`config.mk`:
```
export PLATFORM = ihp-sg13g2
export DESIGN_NAME = pc_stack_unit
export DESIGN_NICKNAME = d
export VERILOG_FILES = /design/src/rtl/pc_stack_unit.sv
export SDC_FILE = /design/constraint.sdc
export NUM_CORES = 1
export LEC_CHECK = 0
export BUFFER_PORTS_ARGS = -buffer_cell sg13g2_buf_2
export CAP_MARGIN = 5
export CORE_MARGIN = 22
export CORE_UTILIZATION = 44
export CTS_CLUSTER_DIAMETER = 150
export DETAILED_ROUTE_END_ITERATION = 8
export SLEW_MARGIN = 15
export SYNTH_ARGS = -nofsm -noshare
export SYNTH_HDL_FRONTEND = slang
export SYNTH_SLANG_ARGS = --single-unit
export TNS_END_PERCENT = 5
```
`constraint.sdc`:
```
create_clock -name clk -period 1.4 [get_ports clk]
set_input_delay 0.07 -clock clk [delete_from_list [all_inputs] [get_ports clk]]
set_output_delay 0.07 -clock clk [all_outputs]
set_load 0.05 [all_outputs]
```
`src/rtl/pc_stack_unit.sv`:
```
// Program counter with shared subroutine/interrupt return stack and interrupt-enable flag.
// Define PC_STACK_CIRCULAR_EN to make a push-while-full overwrite the oldest entry.
module pc_stack_unit #(
    parameter int unsigned      ADDR_W       = 12,
    parameter int unsigned      DEPTH        = 8,
    parameter logic [ADDR_W-1:0] RESET_VECTOR = 12'h000,
    parameter logic [ADDR_W-1:0] INT_VECTOR   = 12'h004
) (
    input  logic                       clk,
    input  logic                       rst,
    input  logic                       pc_en_i,
    input  logic [3:0]                 pc_oper_i,
    input  logic                       jsb_i,
    input  logic                       ret_i,
    input  logic                       int_i,
    input  logic                       reti_i,
    input  logic [ADDR_W-1:0]          target_i,
    input  logic [ADDR_W-1:0]          offset_i,
    input  logic                       flag_z_i,
    input  logic                       flag_c_i,
    output logic [ADDR_W-1:0]          pc_o,
    output logic                       int_en_o,
    output logic [$clog2(DEPTH+1)-1:0] stk_depth_o,
    output logic                       stk_ovf_o,
    output logic                       stk_unf_o
);

    localparam int unsigned PTR_W = $clog2(DEPTH);
    localparam int unsigned DEP_W = $clog2(DEPTH + 1);

`ifdef PC_STACK_CIRCULAR_EN
    localparam bit CIRCULAR = 1'b1;
`else
    localparam bit CIRCULAR = 1'b0;
`endif

    logic [ADDR_W-1:0] mem [DEPTH];
    logic [PTR_W-1:0]  sp;          // next free slot; top entry is sp-1
    logic [ADDR_W-1:0] top_entry;
    logic [ADDR_W-1:0] pc_inc;
    logic [ADDR_W-1:0] pc_rel;
    logic [ADDR_W-1:0] pc_nxt;
    logic [ADDR_W-1:0] push_val;
    logic              int_en_nxt;
    logic              do_push;
    logic              do_pop;
    logic              stk_full;
    logic              stk_empty;

    assign top_entry = mem[sp - PTR_W'(1)];
    assign pc_inc    = pc_o + ADDR_W'(1);
    assign pc_rel    = pc_o + offset_i;
    assign stk_full  = (stk_depth_o == DEP_W'(DEPTH));
    assign stk_empty = (stk_depth_o == '0);

    // Select the single winning action and the resulting PC.
    always_comb begin
        do_push    = 1'b0;
        do_pop     = 1'b0;
        push_val   = pc_inc;
        pc_nxt     = pc_o;
        int_en_nxt = int_en_o;
        if (pc_en_i) begin
            if (int_i) begin
                do_push    = 1'b1;
                push_val   = pc_o;
                pc_nxt     = INT_VECTOR;
                int_en_nxt = 1'b0;
            end else if (reti_i || ret_i) begin
                do_pop = 1'b1;
                pc_nxt = stk_empty ? pc_inc : top_entry;
                if (reti_i) begin
                    int_en_nxt = 1'b1;
                end
            end else if (jsb_i) begin
                do_push  = 1'b1;
                push_val = pc_inc;
                pc_nxt   = target_i;
            end else begin
                case (pc_oper_i)
                    4'd1:    pc_nxt = pc_inc;
                    4'd2:    pc_nxt = target_i;
                    4'd3:    pc_nxt = pc_rel;
                    4'd4:    pc_nxt = flag_z_i  ? pc_rel : pc_inc;
                    4'd5:    pc_nxt = !flag_z_i ? pc_rel : pc_inc;
                    4'd6:    pc_nxt = flag_c_i  ? pc_rel : pc_inc;
                    4'd7:    pc_nxt = !flag_c_i ? pc_rel : pc_inc;
                    default: pc_nxt = pc_o;
                endcase
            end
        end
    end

    always_ff @(posedge clk or posedge rst) begin
        if (rst) begin
            pc_o        <= RESET_VECTOR;
            int_en_o    <= 1'b1;
            stk_depth_o <= '0;
            sp          <= '0;
            stk_ovf_o   <= 1'b0;
            stk_unf_o   <= 1'b0;
        end else begin
            pc_o     <= pc_nxt;
            int_en_o <= int_en_nxt;
            if (do_push) begin
                if (stk_full) begin
                    stk_ovf_o <= 1'b1;
                    if (CIRCULAR) begin
                        sp <= sp + PTR_W'(1);
                    end
                end else begin
                    sp          <= sp + PTR_W'(1);
                    stk_depth_o <= stk_depth_o + DEP_W'(1);
                end
            end
            if (do_pop) begin
                if (stk_empty) begin
                    stk_unf_o <= 1'b1;
                end else begin
                    sp          <= sp - PTR_W'(1);
                    stk_depth_o <= stk_depth_o - DEP_W'(1);
                end
            end
        end
    end

    // Stack storage carries no reset; contents are don't-care until pushed.
    always_ff @(posedge clk) begin
        if (do_push && (!stk_full || CIRCULAR)) begin
            mem[sp] <= push_val;
        end
    end

endmodule

```
* Yosys cells after proc, flatten, opt, wreduce, memory -nomap -nowiden
Memory sizes are Yosys's and may differ from the RTL's.
Cells that the tools add are included.
** Storage, ports and cells
- Bits in registers :: 22
- Memory bits (writable) :: 96
- Input bits :: 37
- Output and inout port bits :: 19
- Logic and storage cells :: 63
- Memories kept :: 1
** Operators by class
- $add $sub $neg :: 6
- Equality and inequality tests :: 8
- Multiplexer cells :: 31
- Reductions and logical operators :: 11
** Memory list
- mem :: depth 8, width 12, rd ports 1, clocked after memory_dff 0, wr ports 1, RTL line 37 : logic [ADDR_W-1:0] mem [DEPTH];
** Operators by type and width (number)
- 12-bit 2-to-1 mux :: 10
- 12-bit case mux with 7 select lines :: 1
- 4-bit by 3-bit == test with 1-bit output (second input constant) :: 4
- 4-bit 2-to-1 mux :: 4
- 12-bit by 1-bit adder with 12-bit output (second input constant) :: 1
- 12-bit adder :: 1
- 1-bit 2-to-1 mux :: 12
- 3-bit 2-to-1 mux :: 4
- 10-bit nonzero test :: 1
- 4-bit by 2-bit == test with 1-bit output (second input constant) :: 2
- 2-bit AND reduction :: 3
- 4-bit by 1-bit adder with 4-bit output (second input constant) :: 1
- 4-bit by 1-bit == test with 1-bit output (second input constant) :: 1
- 4-bit == test (second input constant) :: 1
- 4-bit zero test :: 1
- 2-bit nonzero test :: 2
- 4-bit by 1-bit subtractor with 4-bit output (second input constant) :: 1
- 3-bit by 1-bit adder with 3-bit output (second input constant) :: 1
- 3-bit AND reduction :: 1
- 3-bit by 1-bit subtractor with 3-bit output (second input constant) :: 1
- 1-bit logical AND :: 1
- 1-bit zero test :: 1
- 1-bit logical OR :: 1

* Logic depth before layout (Yosys ltp)
Gate-level depths: netlist of run 1.
- Depth in word-level cells :: 7
- Mapped depth :: 12

* Least setup slack after synthesis of run 1
OpenSTA, ideal clock, no wires.
- Path type :: register to register
- Start :: register pc_o[1]
- End :: register pc_o[11]
- Arrival :: 1.588 ns
- Setup slack :: -0.313 ns
- Stages on the path, launching flop included :: 13
- Path buffers :: 3
- Cell sequence :: dfrbpq_1 -> buf_16 -> nand4_1 -> buf_2 -> nor3_2 -> and4_1 -> buf_8 -> nand2_1 -> xnor2_1 -> nand2_1 -> o21ai_1 -> a221oi_1 -> o21ai_1
** On the way
- Cells in the longest elaborated chain, start to end :: 6
** Ends and longest elaborated chain
- start: declaration :: RTL line 21 : output logic [ADDR_W-1:0] pc_o,
- start signal: assignment :: RTL line 103 : pc_o <= pc_nxt;
- 12-bit adder / 12-bit by 1-bit adder with 12-bit output (equally long branches) :: RTL line 52, 51
- 12-bit 2-to-1 mux, on equally long branches
- 12-bit case mux with 7 select lines :: RTL line 80 : case (pc_oper_i)
- 12-bit 2-to-1 mux :: RTL line 75 : end else if (jsb_i) begin
- 12-bit 2-to-1 mux (*) :: RTL line 69 : end else if (reti_i || ret_i) begin
- 12-bit 2-to-1 mux (*) :: RTL line 64 : if (int_i) begin
Every way passes the cells marked *; elsewhere a longest branch is shown, timed or not.
A chain may end at the register's enable or synchronous reset.

* Worst setup path in the final report of run 1
- Start :: register pc_o[2]
- End :: register pc_o[10]
Same word-level chain as after synthesis.

==> impl_metrics.json, run 1 <==
{
  "outcome": "complete, but fails checks",
  "violations": "fanout limit, setup timing",
  "wl_metal2_microns": 13780,
  "grt.overflow.total": 0,
  "rsz0062_at_grt": "true",
  "p_int_uw": 12760,
  "viasPerCell": 5.866,
  "ir_drop_uv": 18250,
  "total_leakage_power_uw": 0.8950,
  "cp_cell_sequence": "a22oi_1, o21ai_1, a21oi_1, o21ai_1, buf_2, and4_1, or4_2, a221oi_1, xnor2_1, o21ai_1",
  "post-route-period-util": 1.080,
  "grt_max_degree": 17,
  "clock_sinks": 118,
  "antennaDiodeCount": 0,
  "hold_class": "input port to flip-flop",
  "fin_skew_ns": 0.01216,
  "fin_crit_ns": 1.512,
  "drc": 0,
  "startpoint_type": "flip-flop",
  "routed_wl_microns": 26270,
  "route.vias.total": 6312,
  "route.metal3.wl_microns": 11630,
  "finalNetCount": 1105,
  "layout_commonest_cell": "dfrbpq_1",
  "ys_ff_latch": 118,
  "syn_to_final_growth_pct": 29.36,
  "pwr-share-seq": 0.403,
  "crit_fanout": 7,
  "ys_types": 37,
  "antenna_left": 0,
  "initial_core_util": 0.4429,
  "cts.clk_slew.worst_paths_ns": 0.02,
  "worstSetupPathType": "flip-flop to flip-flop",
  "arrival_ns": 1.75,
  "hold_viol": 0,
  "layout_common_cells": "dfrbpq_1 (111), buf_1 (102), tiehi (96)",
  "fillers": 1534,
  "synth_area_sq_um": 12840,
  "wl_metal4_microns": 859,
  "die_x_microns": 214.8,
  "reg2reg_depth": 10,
  "power.density_nw_per_um2": 1073,
  "antenna_found_initial": 0,
  "fin_ws_ns": -0.1117,
  "port_buffers": 55,
  "tap-cell-count": 0,
  "core_region_area_sq_um": 28990,
  "fanout_violations": 1,
  "cts-buffers-inserted": 49,
  "p_switching_uw": 5058,
  "switching_share": 0.2838,
  "setup_violations": 17,
  "pre_cts_slack_ns": -0.1375,
  "yosysWarnings": 1,
  "synth_area_per_cell_sq_um": 16.69,
  "root_buffer": "buf_8",
  "io_pins": 56,
  "post_drt_wl_per_cell_microns": 24.42,
  "die_area_sq_um": 46140,
  "yosysSeqAreaShare": 0.4503,
  "maxSlewHeadroom": 0.8524,
  "drt_first_pass_iters": 5,
  "grt.total_usage": 0.07808,
  "cts_tree": "done",
  "max_stage_delay_ns": 0.25,
  "cap_violations": 0,
  "clock_latency_ns": 0.37,
  "clock_tree.buffer_depth": 3,
  "pwr-share-clk": 0.267,
  "routabilityCongestion": 0.5096,
  "layout-drive-gt1-share": 0.1859,
  "maxSlewViolCount": 0,
  "hold-path-cell-count": 4,
  "fmax_mhz": 661.5,
  "dr.first_iter.drc_count": 331,
  "fin_util": 0.5729,
  "tightest_slew_ns": 0.3700,
  "cp_slowest_cell": "or4_2",
  "end_kind": "flip-flop",
  "crit_top_cell": "o21ai_1",
  "rows": 45,
  "required_ns": 1.63,
  "placed_cells": 1003,
  "htreeDepth": 5,
  "chipHeight_microns": 214.8,
  "grt_pass1_vias": 6463,
  "syn_inst": 769,
  "combPwrFrac": 0.330,
  "hpwl_microns": 20320,
  "grt_pass1_wl_microns": 41400,
  "final_cells": 1076
}
## cell families (layout without fill, tap and decap cells)
group / count (synthesis) / after routing / share of synthesized area
flops: 118 / 118 / 0.4503
simple gates: 261 / 261 / 0.1702
other cells: 1 / 96 / 0.0005654
xor+xnor: 46 / 46 / 0.05202
buf+inv: 92 / 304 / 0.07053
compound gates: 207 / 207 / 0.1600
mux: 44 / 44 / 0.09640
## path summary, 6_finish.rpt
check	from	slack, ns	end
setup reg to reg	pc_o[2]$_DFFE_PP0P_	-0.11	pc_o[10]$_DFFE_PP0P_
max in group asynchronous	rst	1.08	pc_o[5]$_DFFE_PP0P_
min in group asynchronous	rst	0.10	stk_unf_o$_DFFE_PP0P_
hold / removal	offset_i[10]	0.02	pc_o[10]$_DFFE_PP0P_
setup / recovery	pc_o[2]$_DFFE_PP0P_	-0.11	pc_o[10]$_DFFE_PP0P_
hold reg to reg	mem[1][3]$_DFFE_PP_	0.28	mem[1][3]$_DFFE_PP_
## layout make-up
cell class | count | area (sq um) | share of cell area
Clock inverter | 10 | 54.43 | 0.003278
Tie cell | 96 | 696.7 | 0.04196
Sequential cell | 118 | 5793 | 0.3489
Timing Repair Buffer | 220 | 2199 | 0.1324
Multi-Input combinational cell | 558 | 6222 | 0.3747
Inverter | 25 | 136.1 | 0.008195
Clock buffer | 49 | 1504 | 0.09058
## through the flow
stage / hold WS [ns] / instance area [sq um] / total power [uW] / TNS, ns
final: 0.02243 / 16610 / 17820 / -0.9339
after global routing: 0.03662 / 16610 / 18720 / -3.420
after CTS: 0.004136 / 16490 / 17810 / -0.8617
after detailed placement: 0.2760 / 14780 / 12960 / -1.020
after global placement: 0.2716 / 14780 / 12830 / -0.7304
after floorplan: 0.2196 / 13540 / 11200 / -5.042
## layer usage
metal	GRT usage	up-vias	share of wire
Metal1	-	3318	-
Metal2	0.1943	2865	0.52
Metal3	0.1234	126	0.44
Metal4	0.003136	3	0.033
Metal5	0	-	0.00042
## state kept, by name, indices dropped and copies added (netlist names)
name and flops:
stk_unf_o 1, stk_ovf_o 1, sp 3, pc_o 12, stk_depth_o 4, mem 96, int_en_o 1
## what timing repair did
action / 4_1_cts / 5_1_grt
setup buffers: 5 / 4
endpoints found under the hold margin: 5 / 0
resized for setup: 9 / 20
pin swaps: 13 / 23
setup endpoints to repair: 32 / 73
hold buffers: 5 / 0
## Yosys cell counts (all sizes together)
cell type | n | area share
buf | 67 | 0.060
nand2b | 8 | 0.0057
nand3b | 1 | 0.00099
a21oi | 71 | 0.051
nand4 | 5 | 0.0042
o21ai | 92 | 0.065
a221oi | 19 | 0.021
mux4 | 22 | 0.065
nor2b | 7 | 0.0052
and3 | 3 | 0.0030
nor4 | 5 | 0.0042
xnor2 | 31 | 0.035
a22oi | 13 | 0.011
xor2 | 15 | 0.017
mux2 | 22 | 0.031
tiehi | 1 | 0.00057
nand3 | 17 | 0.012
dfrbpq | 118 | 0.45
inv | 25 | 0.011
and2 | 13 | 0.0092
and4 | 4 | 0.0045
nor2 | 71 | 0.042
a21o | 12 | 0.012
or4 | 1 | 0.0013
or2 | 6 | 0.0042
nor3 | 21 | 0.017
or3 | 1 | 0.00099
nand2 | 98 | 0.056
## power by group through the flow
stage,combinational [uW],clock [uW],sequential [uW]
floorplan,3920,0,7280
global placement,5670,0,7170
detailed placement,5760,0,7200
CTS,5840,4790,7180
global route,6430,4980,7310
finish,5880,4760,7180
## worst max-delay path: cells and delay by family, from the launching register on
family          cells  cell delay [ns]
simple gates        2             0.34
compound gates      6             0.62
flops               1             0.21
xor+xnor            1             0.11
buf+inv             1             0.10
Power figures use the tool's default switching activity.
==> run 2: changes to the inputs <==
--- a/config.mk
+++ b/config.mk
@@ -11,6 +11,7 @@
 export CORE_UTILIZATION = 44
 export CTS_CLUSTER_DIAMETER = 150
 export DETAILED_ROUTE_END_ITERATION = 8
+export SKIP_CTS_REPAIR_TIMING = 1
 export SLEW_MARGIN = 15
 export SYNTH_ARGS = -nofsm -noshare
 export SYNTH_HDL_FRONTEND = slang
==> run 2 against run 1 <==
Against the previous run:
- the flow finishes with violations (hold timing, fanout limit, setup timing)
- routed wire length grew 0.13%
- hold slack worse by 0.023 ns
- setup slack worse by 0.015 ns
- power is essentially flat
- largest cell class unchanged
==> impl_metrics.json, run 2 (same netlist as run 1, synthesis figures left out) <==
{
  "die_x_microns": 214.8,
  "top_register": "mem",
  "final_area_sq_um": 16530,
  "fanout_violations": 1,
  "violations": "hold timing, fanout limit, setup timing",
  "post_drt_wl_per_cell_microns": 24.66,
  "startpoint_type": "flip-flop",
  "arrival_ns": 1.77,
  "finalNetCount": 1096,
  "tap-cell-count": 0,
  "rsz0062_at_grt": "true",
  "htreeDepth": 5,
  "reg2reg_depth": 9,
  "grt_pass1_vias": 6436,
  "cp-startpoint": "pc_o[2]$_DFFE_PP0P_",
  "required_ns": 1.64,
  "route.vias.total": 6278,
  "power.density_nw_per_um2": 1078,
  "r2r_slack_ns": -0.13,
  "grt_max_degree": 17,
  "routabilityCongestion": 0.5096,
  "clock_latency_ns": 0.37,
  "outcome": "complete, but fails checks",
  "clock_sinks": 118,
  "grt.overflow.total": 0,
  "end_kind": "flip-flop",
  "layout_common_cells": "dfrbpq_1 (112), buf_1 (97), tiehi (96)",
  "total_leakage_power_uw": 0.9002,
  "hold_viol": 1,
  "crit_fanout": 7,
  "drt_first_pass_iters": 4,
  "final_cells": 1067,
  "endpoint": "pc_o[10]$_DFFE_PP0P_",
  "whs_ns": -0.0001328,
  "largest_reg_flops": 96,
  "antennaDiodeCount": 0,
  "place_area_sq_um": 14780,
  "fin_crit_ns": 1.527,
  "rows": 45,
  "grt.total_usage": 0.07791,
  "port_buffers": 55,
  "cap_violations": 0,
  "cts-buffers-inserted": 49,
  "dr.first_iter.drc_count": 319,
  "reg_top3": "mem: 96 flops, pc_o: 12 flops, stk_depth_o: 4 flops",
  "fmax_mhz": 655.0,
  "root_buffer": "buf_8",
  "syn_to_final_growth_pct": 28.74,
  "viasPerCell": 5.884,
  "chipHeight_microns": 214.8,
  "r2r_end": "pc_o[10]$_DFFE_PP0P_",
  "fin_skew_ns": 0.01164,
  "routed_wl_microns": 26310,
  "grt_pass1_wl_microns": 41220,
  "worstSetupPathType": "flip-flop to flip-flop",
  "core_region_area_sq_um": 28990,
  "tightest_slew_ns": 0.3660,
  "cts.clk_slew.worst_paths_ns": 0.02,
  "setup_violations": 16,
  "drc": 0,
  "hpwl_microns": 20320,
  "initial_core_util": 0.4429,
  "maxSlewViolCount": 0,
  "antenna_left": 0,
  "fin_ws_ns": -0.1266,
  "maxSlewHeadroom": 0.8540,
  "finalPower_uw": 17810,
  "layout_commonest_cell": "dfrbpq_1",
  "io_pins": 56,
  "ir_drop_uv": 18500,
  "placed_cells": 1003,
  "hold_class": "input port to flip-flop",
  "antenna_found_initial": 0,
  "post-route-period-util": 1.090,
  "layout-drive-gt1-share": 0.1846,
  "die_area_sq_um": 46140,
  "clock_tree.buffer_depth": 3,
  "rr_startpoint": "pc_o[2]$_DFFE_PP0P_",
  "cts_tree": "done"
}
==> run 2: layout make-up <==
| cell class | instances | area [sq um] |
|---|---|---|
| clock inverters | 10 | 54.43 |
| clock buffers | 49 | 1504 |
| tie cells | 96 | 696.7 |
| inverters | 25 | 136.1 |
| repair buffers | 211 | 2117 |
| flip-flops and latches | 118 | 5792 |
| multi-input cells | 558 | 6225 |
| fillers | 1532 | 12460 |
==> run 2: worst min path at each step <==
stage,to,from,slack [ns],cells after the start
6_report,pc_o[11]$_DFFE_PP0P_,target_i[11],-0.0001,4
5_1_grt,pc_o[11]$_DFFE_PP0P_,target_i[11],0.01,4
4_1_cts,int_en_o$_DFFE_PP1P_,reti_i,-0.05,3
3_5_place_dp,stk_ovf_o$_DFFE_PP0P_,stk_ovf_o$_DFFE_PP0P_,0.28,1
3_3_place_gp,mem[3][8]$_DFFE_PP_,mem[3][8]$_DFFE_PP_,0.27,2
2_1_floorplan,int_en_o$_DFFE_PP1P_,reti_i,0.22,2
==> run 2: worst max-delay path: stages, from the launching register on <==
cell and delay [ns]:
dfrbpq_2 0.21, a22oi_1 0.09, o21ai_1 0.10, a21oi_1 0.10, o21ai_1 0.13, and4_1 0.13, or4_2 0.27, a221oi_1 0.18
xnor2_1 0.13, o21ai_1 0.07
==> run 2: power by group <==
part / switching (uW) / total [uW] / internal [uW]
sequential: 619 / 7180 / 6560
combinational: 3090 / 5870 / 2780
clock: 1360 / 4760 / 3400
total: 5070 / 17800 / 12700
==> run 2: metal layers <==
| metal | global-route usage | wire length (microns) | up-vias |
|---|---|---|---|
| Metal4 | 0.003136 | 911 | 2 |
| Metal3 | 0.1234 | 11610 | 136 |
| Metal2 | 0.1935 | 13780 | 2844 |
| Metal5 | 0 | 8 | - |
| Metal1 | - | - | 3296 |
==> run 2: per-stage QoR <==
stage | setup TNS (ns) | utilization | hold WS [ns] | setup WS (ns)
floorplan | -5.042 | - | 0.2196 | -0.1635
global placement | -0.7304 | 0.5099 | 0.2716 | -0.09611
detailed placement | -1.020 | 0.5099 | 0.2760 | -0.1375
CTS | -1.761 | 0.5637 | -0.05121 | -0.1549
global route | -3.737 | 0.5701 | 0.01318 | -0.2457
finish | -0.8563 | 0.5701 | -0.0001328 | -0.1266
==> run 3: changes to the inputs <==
--- a/config.mk
+++ b/config.mk
@@ -5,12 +5,14 @@
 export SDC_FILE = /design/constraint.sdc
 export NUM_CORES = 1
 export LEC_CHECK = 0
+export ABC_AREA = 1
 export BUFFER_PORTS_ARGS = -buffer_cell sg13g2_buf_2
-export CAP_MARGIN = 5
+export CAP_MARGIN = 0
 export CORE_MARGIN = 22
-export CORE_UTILIZATION = 44
+export CORE_UTILIZATION = 45
 export CTS_CLUSTER_DIAMETER = 150
 export DETAILED_ROUTE_END_ITERATION = 8
+export PLACE_DENSITY = 0.67
 export SKIP_CTS_REPAIR_TIMING = 1
 export SLEW_MARGIN = 15
 export SYNTH_ARGS = -nofsm -noshare
==> run 3 against run 2 <==
Against the previous run:
- the run ends with fanout limit, setup timing unresolved
- area after synthesis is 7.3% lower
- synthesized cell count is 1.0% higher
- maximum frequency is 6.6% lower
- combinational power fell by 7.8%
- largest power group unchanged
- highest routed layer is now Metal4
==> impl_metrics.json, run 3 <==
{
  "reg_top3": "mem: 96 flops, pc_o: 12 flops, stk_depth_o: 4 flops",
  "arrival_ns": 1.88,
  "synth_area_sq_um": 11890,
  "post-route-period-util": 1.167,
  "die_x_microns": 206.6,
  "maxSlewViolCount": 0,
  "antennaDiodeCount": 0,
  "synth-main-ff-cell": "dfrbpq_1",
  "hold_viol": 0,
  "post_drt_wl_per_cell_microns": 24.05,
  "ys_ff_latch": 118,
  "power.density_nw_per_um2": 1104,
  "required_ns": 1.65,
  "reg2reg_depth": 15,
  "whs_ns": 0.0007405,
  "end_kind": "flip-flop",
  "cts.clk_slew.worst_paths_ns": 0.02,
  "hold_end": "pc_o[4]$_DFFE_PP0P_",
  "drt_first_pass_iters": 5,
  "syn_to_final_growth_pct": 33.90,
  "route.vias.total": 6235,
  "fin_util": 0.6183,
  "crit_fanout": 5,
  "port_buffers": 55,
  "grt.total_usage": 0.08250,
  "cts_tree": "done",
  "synth.largest_area_cell": "dfrbpq_1",
  "io_pins": 56,
  "fin_crit_ns": 1.634,
  "largest_reg_flops": 96,
  "startpoint_type": "flip-flop",
  "tightest_slew_ns": 0.3319,
  "top_register": "mem",
  "finalPower_uw": 17590,
  "htreeDepth": 5,
  "synth_area_per_cell_sq_um": 15.31,
  "total_leakage_power_uw": 0.7234,
  "fillers": 1367,
  "setup_violations": 26,
  "hold-path-cell-count": 4,
  "yosysTopAreaCellShare": 0.4861,
  "min_from": "target_i[4]",
  "fmax_mhz": 612.0,
  "yosysWarnings": 1,
  "dr.first_iter.drc_count": 264,
  "rr_startpoint": "pc_o[1]$_DFFE_PP0P_",
  "ys_types": 31,
  "outcome": "complete, but fails checks",
  "die_area_sq_um": 42670,
  "netlist_top_cells_area": "dfrbpq_1 (49%), a21oi_1 (8.1%), nor2_1 (7.3%)",
  "synth_most_common_cell": "nor2_1",
  "fin_skew_ns": 0.003610,
  "tap-cell-count": 0,
  "cts-buffers-inserted": 49,
  "maxSlewHeadroom": 0.8676,
  "clock_latency_ns": 0.36,
  "grt.overflow.total": 0,
  "cap_violations": 0,
  "r2r_end": "pc_o[11]$_DFFE_PP0P_",
  "antenna_found_initial": 0,
  "grt_pass1_wl_microns": 40650,
  "antenna_left": 0,
  "ir_drop_uv": 13370,
  "syn_inst": 777,
  "fin_ws_ns": -0.2340,
  "layout_common_cells": "dfrbpq_1 (114), nor2_1 (112), buf_1 (108)",
  "grt_pass1_vias": 6284,
  "rsz0062_at_grt": "true",
  "rows": 42,
  "clock_tree.buffer_depth": 3,
  "hpwl_microns": 19870,
  "hold_class": "input port to flip-flop",
  "routabilityCongestion": 0.4953,
  "viasPerCell": 5.632,
  "r2r_slack_ns": -0.23,
  "routed_wl_microns": 26620,
  "layout-drive-gt1-share": 0.1906,
  "violations": "fanout limit, setup timing",
  "chipHeight_microns": 206.6,
  "tns_ns": -2.942,
  "finalNetCount": 1136,
  "yosysSeqAreaShare": 0.4861,
  "layout_commonest_cell": "dfrbpq_1",
  "drc": 0,
  "grt_max_degree": 17,
  "clock_sinks": 118,
  "initial_core_util": 0.4617,
  "fanout_violations": 1,
  "worstSetupPathType": "flip-flop to flip-flop",
  "root_buffer": "buf_8",
  "synthTopCellsByCount": "nor2_1 (120), dfrbpq_1 (118), a21oi_1 (106)",
  "core_region_area_sq_um": 25760
}
==> run 3: cell count changes after synthesis, moves of 15 or more <==
cell and delta:
a21oi_1 +36, a22oi_1 +42, inv_1 +40, mux4_1 -22, nand2_1 -32, nand3_1 +30, nor2_1 +54, o21ai_1 -59
xnor2_1 -15
==> run 3: worst max-delay path, stage by stage, from the launching register on <==
cell and delay, ns:
dfrbpq_2 0.20, nand2_2 0.06, nor3_2 0.12, nand2_2 0.09, nor2_2 0.09, inv_2 0.04, nor3_2 0.12, nand2_2 0.09
nor2_2 0.10, nand2_2 0.08, xnor2_1 0.12, buf_2 0.10, a221oi_1 0.14, nor2_1 0.08, nand2_2 0.04, nand2_2 0.03
==> run 3: per-layer routing <==
| layer | up-vias | GRT usage | wire length (microns) |
|---|---|---|---|
| Metal1 | 3301 | - | - |
| Metal3 | 153 | 0.1361 | 11630 |
| Metal5 | - | 0 | 0 |
| Metal2 | 2781 | 0.2010 | 14210 |
| Metal4 | 0 | 0 | 774 |
==> run 3: power by group <==
part / switching, uW / total (uW) / internal (uW)
Combinational: 3170 / 5410 / 2240
Clock: 1360 / 4760 / 3400
Sequential: 627 / 7410 / 6780
Total: 5160 / 17600 / 12400
==> run 3: layout make-up <==
cell class                 instances  area [sq um]  share of cell area
clock buffer                      49          1504             0.09445
clock inverter                    10         54.43            0.003418
inverter                          66         364.7             0.02290
multi-input combinational        550          5407              0.3395
sequential                       118          5788              0.3634
tie                               96         696.7             0.04375
timing repair buffer             218          2110              0.1325
==> run 3: cell families after synthesis <==
kind of cell,synth area share
AOI/OAI and AO/OA,0.1689
xor gates and xnor gates,0.02319
buffers and inverters,0.06866
DFF,0.4861
muxes,0.05035
other,0.0006103
and+or+nand+nor,0.2022
==> run 3: worst max-delay path by stage <==
stage,startpoint,end,cells past startpoint
global route,pc_o[1]$_DFFE_PP0P_,pc_o[11]$_DFFE_PP0P_,20
finish,pc_o[1]$_DFFE_PP0P_,pc_o[11]$_DFFE_PP0P_,15
detailed placement,pc_o[1]$_DFFE_PP0P_,pc_o[11]$_DFFE_PP0P_,20
CTS,pc_o[1]$_DFFE_PP0P_,pc_o[11]$_DFFE_PP0P_,20
global placement,pc_o[1]$_DFFE_PP0P_,pc_o[11]$_DFFE_PP0P_,20
floorplan,pc_o[0]$_DFFE_PP0P_,pc_o[11]$_DFFE_PP0P_,17
==> run 3: stage by stage <==
step	instances	area [sq um]	setup WS, ns
floorplan	872	12600	-0.2986
global placement	1038	14090	-0.1709
detailed placement	1038	14090	-0.1953
CTS	1097	15640	-0.2040
global route	1107	15930	-0.3314
finish	1107	15930	-0.2340
